### src/rtl/multicycle_control_unit_pkg.sv
// Shared encodings for the multi-cycle control unit: opcodes, FSM states,
// ALU operations, writeback sources and the decoded control bundle.
package multicycle_control_unit_pkg;

  localparam int unsigned OPC_W = 5;
  localparam int unsigned ALU_W = 4;
  localparam int unsigned CNT_W = 4;
  localparam int unsigned WB_W  = 2;

  localparam logic [OPC_W-1:0] OP_ADD  = 5'd0;
  localparam logic [OPC_W-1:0] OP_ADDI = 5'd1;
  localparam logic [OPC_W-1:0] OP_SUB  = 5'd2;
  localparam logic [OPC_W-1:0] OP_SUBI = 5'd3;
  localparam logic [OPC_W-1:0] OP_NOP  = 5'd4;
  localparam logic [OPC_W-1:0] OP_HALT = 5'd5;
  localparam logic [OPC_W-1:0] OP_JUMP = 5'd6;
  localparam logic [OPC_W-1:0] OP_BEQ  = 5'd7;
  localparam logic [OPC_W-1:0] OP_BNE  = 5'd8;
  localparam logic [OPC_W-1:0] OP_SLT  = 5'd9;
  localparam logic [OPC_W-1:0] OP_LW   = 5'd10;
  localparam logic [OPC_W-1:0] OP_SW   = 5'd11;
  localparam logic [OPC_W-1:0] OP_IN   = 5'd12;
  localparam logic [OPC_W-1:0] OP_OUT  = 5'd13;
  localparam logic [OPC_W-1:0] OP_LI   = 5'd14;
  localparam logic [OPC_W-1:0] OP_AND  = 5'd15;
  localparam logic [OPC_W-1:0] OP_ANDI = 5'd16;
  localparam logic [OPC_W-1:0] OP_OR   = 5'd17;
  localparam logic [OPC_W-1:0] OP_ORI  = 5'd18;
  localparam logic [OPC_W-1:0] OP_NOT  = 5'd19;
  localparam logic [OPC_W-1:0] OP_XOR  = 5'd20;
  localparam logic [OPC_W-1:0] OP_XORI = 5'd21;
  localparam logic [OPC_W-1:0] OP_SLL  = 5'd22;
  localparam logic [OPC_W-1:0] OP_SRL  = 5'd23;

  localparam logic [ALU_W-1:0] ALU_ADD = 4'd0;
  localparam logic [ALU_W-1:0] ALU_SUB = 4'd1;
  localparam logic [ALU_W-1:0] ALU_SLT = 4'd2;
  localparam logic [ALU_W-1:0] ALU_NOT = 4'd3;
  localparam logic [ALU_W-1:0] ALU_AND = 4'd4;
  localparam logic [ALU_W-1:0] ALU_OR  = 4'd5;
  localparam logic [ALU_W-1:0] ALU_XOR = 4'd6;
  localparam logic [ALU_W-1:0] ALU_SLL = 4'd7;
  localparam logic [ALU_W-1:0] ALU_SRL = 4'd8;
  localparam logic [ALU_W-1:0] ALU_LI  = 4'd9;

  localparam logic [WB_W-1:0] WB_ALU = 2'd0;
  localparam logic [WB_W-1:0] WB_MEM = 2'd1;
  localparam logic [WB_W-1:0] WB_IN  = 2'd2;

  typedef enum logic [2:0] {
    ST_FETCH     = 3'd0,
    ST_DECODE    = 3'd1,
    ST_EXECUTE   = 3'd2,
    ST_MEMORY    = 3'd3,
    ST_WRITEBACK = 3'd4,
    ST_WAIT_IN   = 3'd5,
    ST_HALTED    = 3'd6
  } state_t;

  typedef enum logic [3:0] {
    CLS_ALU, CLS_LOAD, CLS_STORE, CLS_BEQ, CLS_BNE, CLS_JUMP,
    CLS_IN, CLS_OUT, CLS_HALT, CLS_NOP, CLS_ILLEGAL
  } instr_class_t;

  typedef struct packed {
    instr_class_t     cls;
    logic [ALU_W-1:0] aluop;
    logic             alu_src;
    logic             reg_dst;
    logic [WB_W-1:0]  wb_sel;
  } ctrl_t;

  function automatic ctrl_t mk_ctrl(input instr_class_t cls, input logic [ALU_W-1:0] aluop,
                                    input logic alu_src, input logic reg_dst,
                                    input logic [WB_W-1:0] wb_sel);
    ctrl_t c;
    c.cls     = cls;
    c.aluop   = aluop;
    c.alu_src = alu_src;
    c.reg_dst = reg_dst;
    c.wb_sel  = wb_sel;
    return c;
  endfunction

endpackage

### src/rtl/control_opcode_decode.sv
// Static opcode map: instruction class, ALU op and datapath selectors.
// Immediate forms, lw and in write the rt field; everything else writes rd.
module control_opcode_decode
  import multicycle_control_unit_pkg::*;
(
  input  logic [OPC_W-1:0] opcode,
  input  logic             upper_set,
  output ctrl_t            ctrl
);

  always_comb begin
    ctrl = mk_ctrl(CLS_ILLEGAL, ALU_ADD, 1'b0, 1'b0, WB_ALU);
    if (!upper_set) begin
      case (opcode)
        OP_ADD:  ctrl = mk_ctrl(CLS_ALU,   ALU_ADD, 1'b0, 1'b0, WB_ALU);
        OP_ADDI: ctrl = mk_ctrl(CLS_ALU,   ALU_ADD, 1'b1, 1'b1, WB_ALU);
        OP_SUB:  ctrl = mk_ctrl(CLS_ALU,   ALU_SUB, 1'b0, 1'b0, WB_ALU);
        OP_SUBI: ctrl = mk_ctrl(CLS_ALU,   ALU_SUB, 1'b1, 1'b1, WB_ALU);
        OP_NOP:  ctrl = mk_ctrl(CLS_NOP,   ALU_ADD, 1'b0, 1'b0, WB_ALU);
        OP_HALT: ctrl = mk_ctrl(CLS_HALT,  ALU_ADD, 1'b0, 1'b0, WB_ALU);
        OP_JUMP: ctrl = mk_ctrl(CLS_JUMP,  ALU_ADD, 1'b0, 1'b0, WB_ALU);
        OP_BEQ:  ctrl = mk_ctrl(CLS_BEQ,   ALU_SUB, 1'b0, 1'b0, WB_ALU);
        OP_BNE:  ctrl = mk_ctrl(CLS_BNE,   ALU_SUB, 1'b0, 1'b0, WB_ALU);
        OP_SLT:  ctrl = mk_ctrl(CLS_ALU,   ALU_SLT, 1'b0, 1'b0, WB_ALU);
        OP_LW:   ctrl = mk_ctrl(CLS_LOAD,  ALU_ADD, 1'b1, 1'b1, WB_MEM);
        OP_SW:   ctrl = mk_ctrl(CLS_STORE, ALU_ADD, 1'b1, 1'b0, WB_ALU);
        OP_IN:   ctrl = mk_ctrl(CLS_IN,    ALU_ADD, 1'b0, 1'b1, WB_IN);
        OP_OUT:  ctrl = mk_ctrl(CLS_OUT,   ALU_ADD, 1'b0, 1'b0, WB_ALU);
        OP_LI:   ctrl = mk_ctrl(CLS_ALU,   ALU_LI,  1'b1, 1'b1, WB_ALU);
        OP_AND:  ctrl = mk_ctrl(CLS_ALU,   ALU_AND, 1'b0, 1'b0, WB_ALU);
        OP_ANDI: ctrl = mk_ctrl(CLS_ALU,   ALU_AND, 1'b1, 1'b1, WB_ALU);
        OP_OR:   ctrl = mk_ctrl(CLS_ALU,   ALU_OR,  1'b0, 1'b0, WB_ALU);
        OP_ORI:  ctrl = mk_ctrl(CLS_ALU,   ALU_OR,  1'b1, 1'b1, WB_ALU);
        OP_NOT:  ctrl = mk_ctrl(CLS_ALU,   ALU_NOT, 1'b0, 1'b0, WB_ALU);
        OP_XOR:  ctrl = mk_ctrl(CLS_ALU,   ALU_XOR, 1'b0, 1'b0, WB_ALU);
        OP_XORI: ctrl = mk_ctrl(CLS_ALU,   ALU_XOR, 1'b1, 1'b1, WB_ALU);
        OP_SLL:  ctrl = mk_ctrl(CLS_ALU,   ALU_SLL, 1'b0, 1'b0, WB_ALU);
        OP_SRL:  ctrl = mk_ctrl(CLS_ALU,   ALU_SRL, 1'b0, 1'b0, WB_ALU);
        default: ;
      endcase
    end
  end

endmodule

### src/rtl/multicycle_control_unit.sv
// Multi-cycle instruction sequencer: walks each instruction through
// FETCH/DECODE/EXECUTE/MEMORY/WRITEBACK and emits per-state datapath strobes.
module multicycle_control_unit
  import multicycle_control_unit_pkg::*;
#(
  parameter int unsigned OPCODE_WIDTH = 5,
  parameter int unsigned ALUOP_WIDTH  = 4,
  parameter int unsigned MEM_LATENCY  = 2
) (
  input  logic                    clock,
  input  logic                    reset,
  input  logic [OPCODE_WIDTH-1:0] opcode,
  input  logic                    zero_alu,
  input  logic                    in_valid,
  input  logic                    resume,
  output logic                    pc_write_enabled,
  output logic                    instruction_write_enabled,
  output logic                    pc_selector,
  output logic                    register_destiny_selector,
  output logic                    register_write_enabled,
  output logic                    alu_input2_selector,
  output logic [ALUOP_WIDTH-1:0]  aluop_selector,
  output logic                    memory_write_enabled,
  output logic                    output_write_enabled,
  output logic [1:0]              alu_mem_output_selector,
  output logic                    in_ack,
  output logic                    halted,
  output logic                    illegal_opcode,
  output logic [2:0]              state
);

  localparam logic [CNT_W-1:0] CNT_LOAD = CNT_W'(MEM_LATENCY - 1);

  state_t           state_q, state_d;
  logic [OPC_W-1:0] opcode_q, opcode_lo, dec_opcode;
  logic             upper_set, dec_upper;
  logic [CNT_W-1:0] cnt_q;
  ctrl_t            ctrl;

  assign opcode_lo = OPC_W'(opcode);
  assign upper_set = (opcode >> OPC_W) != '0;

  // DECODE looks at the live opcode; later states use the latched copy.
  assign dec_opcode = (state_q == ST_DECODE) ? opcode_lo : opcode_q;
  assign dec_upper  = (state_q == ST_DECODE) && upper_set;

  control_opcode_decode u_decode (
    .opcode    (dec_opcode),
    .upper_set (dec_upper),
    .ctrl      (ctrl)
  );

  assign state = state_q;

  always_ff @(posedge clock or posedge reset) begin
    if (reset) begin
      state_q  <= ST_FETCH;
      opcode_q <= OP_NOP;
      cnt_q    <= '0;
    end else begin
      state_q <= state_d;
      if (state_q == ST_DECODE) begin
        opcode_q <= (ctrl.cls == CLS_ILLEGAL) ? OP_NOP : opcode_lo;
      end
      if (state_q == ST_EXECUTE) begin
        cnt_q <= CNT_LOAD;
      end else if (state_q == ST_MEMORY && cnt_q != '0) begin
        cnt_q <= cnt_q - CNT_W'(1);
      end
    end
  end

  // Reset gates every output so FETCH strobes only appear after release.
  always_comb begin
    state_d                   = state_q;
    pc_write_enabled          = 1'b0;
    instruction_write_enabled = 1'b0;
    pc_selector               = 1'b0;
    register_destiny_selector = 1'b0;
    register_write_enabled    = 1'b0;
    alu_input2_selector       = 1'b0;
    aluop_selector            = '0;
    memory_write_enabled      = 1'b0;
    output_write_enabled      = 1'b0;
    alu_mem_output_selector   = '0;
    in_ack                    = 1'b0;
    halted                    = 1'b0;
    illegal_opcode            = 1'b0;
    if (!reset) begin
      case (state_q)
        ST_FETCH: begin
          instruction_write_enabled = 1'b1;
          pc_write_enabled          = 1'b1;
          state_d                   = ST_DECODE;
        end
        ST_DECODE: begin
          case (ctrl.cls)
            CLS_NOP:     state_d = ST_FETCH;
            CLS_HALT:    state_d = ST_HALTED;
            CLS_IN:      state_d = ST_WAIT_IN;
            CLS_ILLEGAL: begin
              illegal_opcode = 1'b1;
              state_d        = ST_FETCH;
            end
            default:     state_d = ST_EXECUTE;
          endcase
        end
        ST_EXECUTE: begin
          aluop_selector      = ALUOP_WIDTH'(ctrl.aluop);
          alu_input2_selector = ctrl.alu_src;
          state_d             = ST_FETCH;
          case (ctrl.cls)
            CLS_ALU:   state_d = ST_WRITEBACK;
            CLS_LOAD,
            CLS_STORE: state_d = ST_MEMORY;
            CLS_JUMP: begin
              pc_write_enabled = 1'b1;
              pc_selector      = 1'b1;
            end
            CLS_BEQ: begin
              pc_write_enabled = zero_alu;
              pc_selector      = zero_alu;
            end
            CLS_BNE: begin
              pc_write_enabled = !zero_alu;
              pc_selector      = !zero_alu;
            end
            CLS_OUT:   output_write_enabled = 1'b1;
            default: ;
          endcase
        end
        ST_MEMORY: begin
          // Counter was loaded on entry, so CNT_LOAD marks the first cycle.
          memory_write_enabled = (ctrl.cls == CLS_STORE) && (cnt_q == CNT_LOAD);
          if (cnt_q == '0) begin
            state_d = (ctrl.cls == CLS_STORE) ? ST_FETCH : ST_WRITEBACK;
          end
        end
        ST_WRITEBACK: begin
          register_write_enabled    = 1'b1;
          register_destiny_selector = ctrl.reg_dst;
          alu_mem_output_selector   = ctrl.wb_sel;
          state_d                   = ST_FETCH;
        end
        ST_WAIT_IN: begin
          if (in_valid) begin
            in_ack  = 1'b1;
            state_d = ST_WRITEBACK;
          end
        end
        ST_HALTED: begin
          halted = 1'b1;
          if (resume) begin
            state_d = ST_FETCH;
          end
        end
        default: state_d = ST_FETCH;
      endcase
    end
  end

endmodule

### config.mk
export PLATFORM = asap7
export DESIGN_NAME = multicycle_control_unit
export DESIGN_NICKNAME = d
export VERILOG_FILES = /design/src/rtl/multicycle_control_unit_pkg.sv /design/src/rtl/control_opcode_decode.sv /design/src/rtl/multicycle_control_unit.sv
export SDC_FILE = /design/constraint.sdc
export NUM_CORES = 1
export LEC_CHECK = 0
export BUFFER_PORTS_ARGS = -buffer_cell BUFx2_ASAP7_75t_R
export CAP_MARGIN = 20
export CORE_ASPECT_RATIO = 1.75
export CORE_MARGIN = 0.5
export CORE_UTILIZATION = 40
export CORNER = BC
export CTS_BUF_LIST = BUFx4_ASAP7_75t_R
export DETAILED_ROUTE_END_ITERATION = 8
export SETUP_SLACK_MARGIN = 10.0
export SKIP_LAST_GASP = 1
export SLEW_MARGIN = 40
export SYNTH_ARGS = -nofsm -noshare
export SYNTH_HDL_FRONTEND = slang
export SYNTH_HIERARCHICAL = 1
export SYNTH_MINIMUM_KEEP_SIZE = 0
export SYNTH_SLANG_ARGS = --single-unit
### constraint.sdc
# times in ps, capacitances in fF
create_clock -name clock -period 1000 [get_ports clock]
set_input_delay 0 -clock clock [delete_from_list [all_inputs] [get_ports clock]]
set_output_delay 0 -clock clock [all_outputs]
set_load 2 [all_outputs]
==> results of run 1 <==
==> cells in the mapped netlist, types with 2 or more instances <==
| library cell | instances |
|---|---|
| AND3x1 | 19 |
| AND2x2 | 19 |
| OA211x2 | 5 |
| DFFASRHQNx1 | 12 |
| BUFx4f | 2 |
| XNOR2x2 | 2 |
| INVx2 | 7 |
| AND4x1 | 8 |
| OA31x2 | 4 |
| NAND2x1 | 5 |
| AND4x2 | 4 |
| INVx1 | 9 |
| OAI21x1 | 5 |
| AND5x1 | 5 |
| OR4x1 | 6 |
| OR2x2 | 4 |
| NOR2x1 | 10 |
| AO21x1 | 15 |
| OR3x1 | 3 |
| OAI22x1 | 4 |
| OA21x2 | 14 |
| BUFx3 | 4 |
| BUFx2 | 5 |
| BUFx6f | 4 |
==> metrics by stage <==
stage,instance area [um^2],utilization [%],power (mW)
2_1_floorplan,23.0,-,0.222
3_3_place_gp,25.5,46.6,0.220
3_5_place_dp,25.5,46.6,0.219
4_1_cts,26.7,48.9,0.235
5_1_grt,26.7,48.9,0.244
6_report,26.7,48.9,0.235
==> placed cells by master, fill, tap and decap left out, types with 3 or more instances in the layout <==
cell | Yosys | routed
AO21x1 | 15 | 15
NOR2x1 | 10 | 10
AND2x2 | 19 | 19
BUFx2 | 5 | 41
NAND2x1 | 5 | 5
AND5x1 | 5 | 5
AND3x1 | 19 | 19
OR2x2 | 4 | 4
INVx2 | 7 | 8
OA31x2 | 4 | 4
OAI22x1 | 4 | 4
BUFx4 | 0 | 3
OR3x1 | 3 | 3
AND4x1 | 8 | 8
INVx1 | 9 | 9
AND4x2 | 4 | 4
DFFASRHQNx1 | 12 | 12
OA21x2 | 14 | 14
OAI21x1 | 5 | 5
OR4x1 | 6 | 6
OA211x2 | 5 | 5
TIEHIx1 | 1 | 12
==> sequential cells by signal, summed over array words and instances (netlist names) <==
register / cells
state: 3
cnt_q: 4
opcode_q: 5
==> layer usage <==
layer	vias up	global-route usage, %	wire (um)
M3	73	20.4	293
M7	-	0	0
M2	1034	17.1	167
M1	753	-	-
M4	15	1.01	23
M6	0	0	0
M5	0	2.11	9
==> cells by family (layout without fill, tap and decap cells) <==
kind of cell              count (synthesis)  after routing
and+or+nand+nor                          86             86
other                                     2             13
DFF                                      12             12
buffers and inverters                    34             63
AOI/OAI and AO/OA                        54             54
xor gates and xnor gates                  3              3
==> where the power goes <==
part	leakage (nW)	switching, mW	total, mW	internal [mW]
sequential	1.33	0.0121	0.0368	0.0247
combinational	13.5	0.101	0.184	0.0838
clock	0.261	0.00657	0.0141	0.00748
==> worst min-delay path: cells and delay by family <==
kind	cells	cell delay [ps]
buffers and inverters	5	60
==> layout make-up <==
type	instances	area (um^2)
clock inverters	1	0.0583
inverters	18	0.962
fillers	336	27.9
well taps	72	2.10
tie cells	13	0.569
repair buffers	41	2.99
multi-input cells	143	15.2
flip-flops and latches	12	4.55
clock buffers	3	0.306
==> worst min-delay path by stage <==
stage / cells past startpoint / slack [ps] / endpoint
finish: 5 / 5 / opcode_q[2]$_DFFE_PP1P_
CTS: 5 / 5 / opcode_q[2]$_DFFE_PP1P_
global placement: 2 / 13 / state[1]$_DFFE_PP0P_
detailed placement: 2 / 12 / state[1]$_DFFE_PP0P_
floorplan: 1 / -3 / cnt_q[0]$_DFFE_PP0P_
global route: 5 / 5 / opcode_q[2]$_DFFE_PP1P_
==> results.py, run 1 <==
metrics = {
    "run_status": {
        "outcome": "finished, final reports clean",
    },
    "detailed_routing": {
        "viasPerCell": 6.19,
        "dr.pass1.iters": 3,
        "routed_wl_um": 495,
        "num_vias": 1875,
        "drc": 0,
        "drtIter0Drc": 16,
        "wl_per_cell_um": 1.63,
        "ant_nets": 0,
    },
    "critical_path": {
        "endpoint_kind": "output port",
        "r2r_slack_ps": 611,
        "worst-setup-path-type": "reg2out",
        "setup.worst_path.start": "state[0]$_DFFE_PP0P_",
        "slowest_delay_ps": 69,
        "crit_end": "pc_write_enabled",
        "timing.rr.end": "state[1]$_DFFE_PP0P_",
        "path_cells": "INVx1 > AND2x4 > NAND2x1 > OAI21x1 > INVx2 > AND2x2 > AO21x1 > AO221x1 > INVx2 > OA211x2 > OA211x2 > OR2x2 > BUFx2",
        "crit_arrival_ps": 432,
        "reg2regPathDepth": 12,
        "crit_family": "compound AO/OA/AOI/OAI gates",
        "worstSetupStartpointType": "flop",
        "cpMaxStageDelayCell": "DFFASRHQNx1",
        "path_depth": 13,
        "worstPathRequired_ps": 1000,
        "worstPathMaxFanout": 16,
        "r2r_start": "state[0]$_DFFE_PP0P_",
        "worstPathBufferInverterCount": 4,
    },
    "die": {
        "die_width_um": 6.68,
        "rows": 36,
        "initial_core_util_pct": 41.3,
        "core_area_um2": 54.6,
        "die-height_um": 10.9,
        "ios": 30,
        "dieArea_um2": 73.0,
    },
    "clock_tree": {
        "htree_levels": 1,
        "root_buffer": "BUFx4",
        "cts.path.max_buffers": 2,
        "cts_resized": 0,
        "insertion_delay_ps": 36,
        "holdBufCountCts": 12,
        "tritoncts.num_buffers": 3,
        "cts_tree": "done",
        "cts.sinks": 12,
        "cts.reportedPaths.clkPinSlew_ps": 13,
        "cts_setup_buffers": 0,
    },
    "timing": {
        "final.setup.tns_ps": 0,
        "setup_ws_ps": 568,
        "finalHoldViolCount": 0,
        "holdWs_ps": 5.11,
        "rsz0062_at_grt": "false",
        "finalSetupViolations": 0,
        "fin_skew_ps": 1.24,
        "min_period_ps": 432,
        "drv_slew": 0,
        "max_freq_mhz": 2320,
        "worstMarginPinSlew_ps": 81.0,
        "relSlewSlack_pct": 74.7,
        "final.period_utilization_pct": 43.2,
    },
    "global_routing": {
        "grt_pass1_vias": 1857,
        "grt_use_total_pct": 8.55,
        "grt_max_degree": 17,
        "grt_pass1_wl_um": 814,
        "grt-ovfl-total": 0,
    },
    "layout": {
        "fin_nets": 242,
        "stdcell_count": 303,
        "diodes": 0,
        "syn_to_final_growth_pct": 18.4,
        "drive_above_1_share_pct": 48.5,
    },
    "synthesis": {
        "synth_compound_area_share_pct": 28.6,
        "synthXorXnorAreaFrac_pct": 2.13,
        "ys_warn_count": 33,
        "ys_seq_area_share_pct": 20.2,
        "dominantRegCellSynth": "DFFASRHQNx1",
        "synth_area_per_cell_um2": 0.118,
        "synth_comb_area_leader": "simple AND/OR/NAND/NOR gates",
        "synthAdderAreaFrac_pct": 0,
        "synth_area_leaders": "DFFASRHQNx1 20%, AND2x2 7.4%, AND3x1 7.4%, OA21x2 6.3%, AO21x1 5.8%",
        "ys_types": 40,
        "ys_ff_latch": 12,
        "synth.top_cell.area_share_pct": 20.2,
        "syn_area_um2": 22.6,
        "synth_simple_gate_area_share_pct": 36.5,
        "async_flop_share_pct": 100,
        "yosysTopAreaCell": "DFFASRHQNx1",
        "synthCells": 191,
    },
    "place": {
        "dp_cells": 287,
        "dpl_worst_slack_ps": 614,
        "place.port_buffers": 29,
        "gp_congestion": 0.512,
        "dp_hpwl_um": 375,
    },
    "power": {
        "p_leak_nw": 15.1,
        "peakVddDrop_mv": 3.54,
        "power_density_mw_per_mm2": 8810,
    },
    "hold_path": {
        "hold_class": "in2async",
    },
    "flow_run": {
        "max-cap-violations": 0,
    },
}
Note: power is estimated with default switching activity, not from simulation.
==> run 2: changes to the inputs <==
==> constraint.sdc (replaced) <==
# times in ps, capacitances in fF
create_clock -name clock -period 450 [get_ports clock]
set_input_delay 0 -clock clock [delete_from_list [all_inputs] [get_ports clock]]
set_output_delay 0 -clock clock [all_outputs]
set_load 2 [all_outputs]
==> run 2 against run 1 <==
Compared with the run above:
- power rose by 120%
- combinational power rose by 130%
- sequential cell count did not move
- global-route usage barely moved
- register-to-register slack got worse by 530 ps
- first-iteration DRC count rose by 13%
- clock skew rose by 0.11 ps
- cell area rose by 0.66%
- via count rose by 0.69%
- largest cell class unchanged
- largest power group unchanged
==> results.py, run 2 (synthesis gave the netlist of run 1 again) <==
metrics = {
    "timing": {
        "max_freq_mhz": 2440,
        "drv_slew": 0,
        "rsz0062_at_grt": "false",
        "min_period_ps": 411,
        "relSlewSlack_pct": 74.7,
        "holdWs_ps": 4.70,
        "fin_skew_ps": 1.34,
        "final.setup.tns_ps": 0,
        "final.period_utilization_pct": 91.3,
        "worstMarginPinSlew_ps": 81.1,
        "finalHoldViolCount": 0,
        "finalSetupViolations": 0,
    },
    "layout": {
        "regArea_um2": 4.55,
        "diodes": 0,
        "mostFrequentLayoutCell": "BUFx2",
        "fin_nets": 244,
        "multi_input_area_um2": 15.2,
        "largest_reg_flops": 5,
        "layout_common_cells": "41 x BUFx2, 19 x AND2x2, 19 x AND3x1, 15 x AO21x1, 14 x OA21x2",
        "drive_above_1_share_pct": 48.9,
        "finalInstanceArea_um2": 26.9,
        "syn_to_final_growth_pct": 19.1,
        "largest_register": "opcode_q",
        "nFillCells": 334,
        "utilization_pct": 49.2,
    },
    "critical_path": {
        "timing.rr.end": "state[1]$_DFFE_PP0P_",
        "slowest_delay_ps": 40,
        "worstPathRequired_ps": 450,
        "r2r_start": "state[0]$_DFFE_PP0P_",
        "crit_arrival_ps": 411,
        "cpMaxStageDelayCell": "DFFASRHQNx1",
        "reg2regPathDepth": 13,
        "path_cells": "BUFx3 > INVx1 > AND2x4 > NAND2x1 > OAI21x1 > INVx2 > AND2x2 > AO21x1 > AO221x1 > INVx2 > OA211x2 > OA211x2 > OR2x2 > BUFx2",
        "r2r_slack_ps": 82,
        "worst-setup-path-type": "reg2out",
        "worstPathMaxFanout": 16,
        "worstPathBufferInverterCount": 5,
        "setup.worst_path.start": "state[0]$_DFFE_PP0P_",
        "endpoint_kind": "output port",
        "path_depth": 14,
        "worstSetupStartpointType": "flop",
        "crit_family": "compound AO/OA/AOI/OAI gates",
        "crit_end": "pc_write_enabled",
    },
    "flow_run": {
        "max-cap-violations": 0,
    },
    "global_routing": {
        "grt_pass1_wl_um": 810,
        "grt_pass1_vias": 1842,
        "grt-ovfl-total": 0,
        "grt_use_total_pct": 8.57,
        "grt_max_degree": 17,
    },
    "place": {
        "dpl-instance-area_um2": 25.6,
        "place.port_buffers": 29,
        "dp_hpwl_um": 378,
        "gp_congestion": 0.514,
    },
    "power": {
        "power_density_mw_per_mm2": 19600,
        "peakVddDrop_mv": 6.64,
        "p_total_mw": 0.528,
        "p_leak_nw": 15.2,
    },
    "hold_path": {
        "hold_class": "in2async",
    },
    "detailed_routing": {
        "dr.pass1.iters": 2,
        "drtIter0Drc": 18,
        "wl_per_cell_um": 1.62,
        "ant_nets": 0,
        "drc": 0,
        "viasPerCell": 6.19,
        "num_vias": 1888,
        "routed_wl_um": 493,
    },
    "clock_tree": {
        "htree_levels": 1,
        "root_buffer": "BUFx4",
        "insertion_delay_ps": 37,
        "cts_resized": 0,
        "cts.reportedPaths.clkPinSlew_ps": 13,
        "cts_tree": "done",
        "cts_setup_buffers": 0,
        "cts.path.max_buffers": 2,
        "cts.sinks": 12,
        "tritoncts.num_buffers": 3,
    },
    "die": {
        "die-height_um": 10.9,
        "rows": 36,
        "die_width_um": 6.68,
        "core_area_um2": 54.6,
        "dieArea_um2": 73.0,
        "ios": 30,
        "initial_core_util_pct": 41.3,
    },
    "run_status": {
        "outcome": "finished, final reports clean",
    },
}
-- run 2: cell count changes in the layout (fill, tap and decap cells not counted) --
| cell | previous run | this run |
|---|---|---|
| BUFx3 | 0 | 2 |
-- run 2: where the power goes --
group	switching, mW	internal [mW]	total [mW]	leakage, nW
registers	0.0146	0.0548	0.0694	1.33
logic	0.236	0.190	0.427	13.6
clock network	0.0149	0.0166	0.0316	0.261
total	0.266	0.262	0.528	15.2
-- run 2: cell type report --
class / instances / share of cell area [%]
Clock buffer: 3 / 1.14
Clock inverter: 1 / 0.217
Inverter: 18 / 3.58
Multi-Input combinational cell: 143 / 56.4
Sequential cell: 12 / 16.9
Tap cell: 72 / 7.81
Tie cell: 13 / 2.12
Timing Repair Buffer: 43 / 11.8
-- run 2: worst reg2reg max path: cells and delay by family (launching register included) --
kind	cells	stage delay, ps
AOI/OAI and AO/OA	5	116
buffers and inverters	3	74
DFF	1	40
and+or+nand+nor	5	127
-- run 2: what timing repair did --
item | in CTS | in global routing
hold buffers | 12 | 0
hold endpoints to repair | 16 | 0
endpoints found under the setup margin | 0 | 0
-- run 2: stage by stage --
stage               setup WS, ps  std cells
floorplan                    120        202
global placement            89.3        289
finish                      39.4        305
detailed placement          84.1        289
global route                27.1        305
CTS                         42.8        305
-- run 2: how the worst min path moves through the flow --
stage	cells after the start	slack (ps)	end
3_5_place_dp	2	13	cnt_q[2]$_DFFE_PP0P_
6_report	5	5	opcode_q[2]$_DFFE_PP1P_
4_1_cts	5	4	opcode_q[2]$_DFFE_PP1P_
3_3_place_gp	2	13	opcode_q[3]$_DFFE_PP0P_
5_1_grt	5	5	opcode_q[2]$_DFFE_PP1P_
2_1_floorplan	1	-3	cnt_q[0]$_DFFE_PP0P_
-- run 2: routing by layer --
metal  GRT usage [%]  vias up  routed length [um]
M1                 -      757                   -
M2              17.0     1030                 163
M3              20.5       88                 293
M4             0.834       13                  27
M5              2.28        0                  10
M6                 0        0                   0
M7                 0        -                   0
==> run 3: changes to the inputs <==
--- a/config.mk
+++ b/config.mk
@@ -9,15 +9,16 @@
 export CAP_MARGIN = 20
 export CORE_ASPECT_RATIO = 1.75
 export CORE_MARGIN = 0.5
-export CORE_UTILIZATION = 40
+export CORE_UTILIZATION = 35
 export CORNER = BC
 export CTS_BUF_LIST = BUFx4_ASAP7_75t_R
 export DETAILED_ROUTE_END_ITERATION = 8
 export SETUP_SLACK_MARGIN = 10.0
 export SKIP_LAST_GASP = 1
-export SLEW_MARGIN = 40
+export SLEW_MARGIN = 20
 export SYNTH_ARGS = -nofsm -noshare
 export SYNTH_HDL_FRONTEND = slang
 export SYNTH_HIERARCHICAL = 1
 export SYNTH_MINIMUM_KEEP_SIZE = 0
 export SYNTH_SLANG_ARGS = --single-unit
+export TNS_END_PERCENT = 30
==> run 3 against run 2 <==
Compared with the run above:
- power down 0.58%
- cell area up 0.33%
- combinational power down 2%
- sequential cell count unchanged
- utilization down 6.5 points
- first-iteration DRC count up 11%
- largest cell class unchanged
- highest routed layer unchanged
==> results.py, run 3 (synthesis gave the netlist of run 1 again) <==
metrics = {
    "layout": {
        "syn_to_final_growth_pct": 19.5,
        "largest_register": "opcode_q",
        "mostFrequentLayoutCell": "BUFx2",
        "largest_reg_flops": 5,
        "utilization_pct": 42.7,
        "nFillCells": 341,
        "drive_above_1_share_pct": 48.7,
        "fin_nets": 243,
        "finalInstanceArea_um2": 27.0,
        "stdcell_count": 310,
        "layout_common_cells": "41 x BUFx2, 19 x AND2x2, 19 x AND3x1, 15 x AO21x1, 14 x OA21x2",
        "diodes": 0,
    },
    "clock_tree": {
        "insertion_delay_ps": 37,
        "cts.sinks": 12,
        "cts_resized": 0,
        "htree_levels": 1,
        "tritoncts.num_buffers": 3,
        "cts_setup_buffers": 0,
        "cts.reportedPaths.clkPinSlew_ps": 13,
        "cts.path.max_buffers": 2,
        "root_buffer": "BUFx4",
        "cts_tree": "done",
    },
    "critical_path": {
        "worstSetupStartpointType": "flop",
        "r2r_start": "state[2]$_DFFE_PP0P_",
        "crit_arrival_ps": 413,
        "endpoint_kind": "output port",
        "worstPathMaxFanout": 16,
        "worstPathRequired_ps": 450,
        "path_cells": "AND2x2 > AND2x4 > NAND2x1 > OAI21x1 > INVx2 > AND2x2 > AO21x1 > AO221x1 > INVx2 > OA211x2 > OA211x2 > OR2x2 > BUFx2",
        "slowest_delay_ps": 70,
        "r2r_slack_ps": 79,
        "cpMaxStageDelayCell": "DFFASRHQNx1",
        "crit_family": "compound AO/OA/AOI/OAI gates",
        "reg2regPathDepth": 11,
        "worst-setup-path-type": "reg2out",
        "timing.rr.end": "state[2]$_DFFE_PP0P_",
        "worstPathBufferInverterCount": 3,
    },
    "detailed_routing": {
        "viasPerCell": 6.11,
        "wl_per_cell_um": 1.64,
        "routed_wl_um": 507,
        "ant_nets": 0,
        "drc": 0,
        "num_vias": 1895,
        "drtIter0Drc": 20,
        "dr.pass1.iters": 2,
    },
    "power": {
        "p_leak_nw": 15.1,
        "peakVddDrop_mv": 2.75,
        "power_density_mw_per_mm2": 19500,
    },
    "place": {
        "place.port_buffers": 29,
        "dp_cells": 294,
        "dp_hpwl_um": 391,
        "gp_congestion": 0.478,
        "dpl-instance-area_um2": 25.7,
    },
    "timing": {
        "final.setup.tns_ps": 0,
        "worstMarginPinSlew_ps": 81.4,
        "final.period_utilization_pct": 91.8,
        "fin_skew_ps": 1.81,
        "finalHoldViolCount": 0,
        "relSlewSlack_pct": 74.6,
        "min_period_ps": 413,
        "rsz0062_at_grt": "false",
        "finalSetupViolations": 0,
        "drv_slew": 0,
        "max_freq_mhz": 2420,
    },
    "die": {
        "die-height_um": 11.6,
        "dieArea_um2": 82.1,
        "core_area_um2": 63.1,
        "ios": 30,
        "initial_core_util_pct": 35.7,
        "die_width_um": 7.07,
        "rows": 39,
    },
    "global_routing": {
        "grt_max_degree": 17,
        "grt_pass1_wl_um": 813,
        "grt_use_total_pct": 7.81,
        "grt_util_m3_pct": 19.6,
        "grt_pass1_vias": 1802,
        "grt-ovfl-total": 0,
        "grt-busiest-layer": "M3",
        "grtUsagem2_pct": 13.7,
        "m4_usage_pct": 0.719,
    },
    "hold_path": {
        "hold_class": "in2async",
    },
    "flow_run": {
        "max-cap-violations": 0,
    },
    "run_status": {
        "outcome": "finished, final reports clean",
    },
}
-- run 3: worst max-delay path by stage --
stage,from,endpoint,slack (ps),depth (start not counted)
floorplan,state[1]$_DFFE_PP0P_,state[2]$_DFFE_PP0P_,120,13
global placement,state[2]$_DFFE_PP0P_,pc_write_enabled,86,13
detailed placement,state[2]$_DFFE_PP0P_,pc_write_enabled,81,13
CTS,state[2]$_DFFE_PP0P_,pc_write_enabled,40,13
global route,state[2]$_DFFE_PP0P_,pc_write_enabled,25,13
finish,state[2]$_DFFE_PP0P_,pc_write_enabled,37,13
-- run 3: metal layers --
layer | wire, um | share of wire, %
M7 | 0 | 0
M6 | 0 | 0
M5 | 18 | 3.6
M4 | 18 | 3.6
M3 | 311 | 61
M2 | 159 | 31
-- run 3: report_power, final --
| group | internal, mW | total (mW) | switching (mW) |
|---|---|---|---|
| sequential | 0.0548 | 0.0757 | 0.0208 |
| clock | 0.0166 | 0.0316 | 0.0150 |
| combinational | 0.188 | 0.417 | 0.229 |
| total | 0.260 | 0.525 | 0.265 |
-- run 3: what timing repair did --
action,4_1_cts,5_1_grt
setup endpoints to repair,0,0
hold endpoints to repair,16,0
hold buffers,12,0
-- run 3: final cells by class --
type | instances | area, um^2 | share of cell area (%)
Sequential cell | 12 | 4.55 | 16.9
Tap cell | 78 | 2.27 | 8.44
Tie cell | 13 | 0.569 | 2.11
Timing Repair Buffer | 42 | 3.08 | 11.4
Multi-Input combinational cell | 143 | 15.2 | 56.2
Clock buffer | 3 | 0.306 | 1.14
Clock inverter | 1 | 0.0583 | 0.216
Inverter | 18 | 0.962 | 3.57
-- run 3: worst register-to-register path, stage delays in order (launching register included) --
cell and delay, ps:
DFFASRHQNx1 70, AND2x2 35, AND2x4 25, NAND2x1 22, OAI21x1 35, AND2x2 30, AO21x1 15, AO221x1 41
NOR2x1 16, AND5x1 32, AO211x2 20, OA31x2 19
-- run 3: per-stage QoR --
stage | setup slack (ps) | hold slack (ps) | power [mW]
after floorplan | 120 | -2.83 | 0.493
after global placement | 85.8 | 13.3 | 0.490
after detailed placement | 80.7 | 13.0 | 0.492
after CTS | 39.8 | 3.26 | 0.526
after global routing | 24.6 | 5.28 | 0.546
final | 36.9 | 4.07 | 0.525
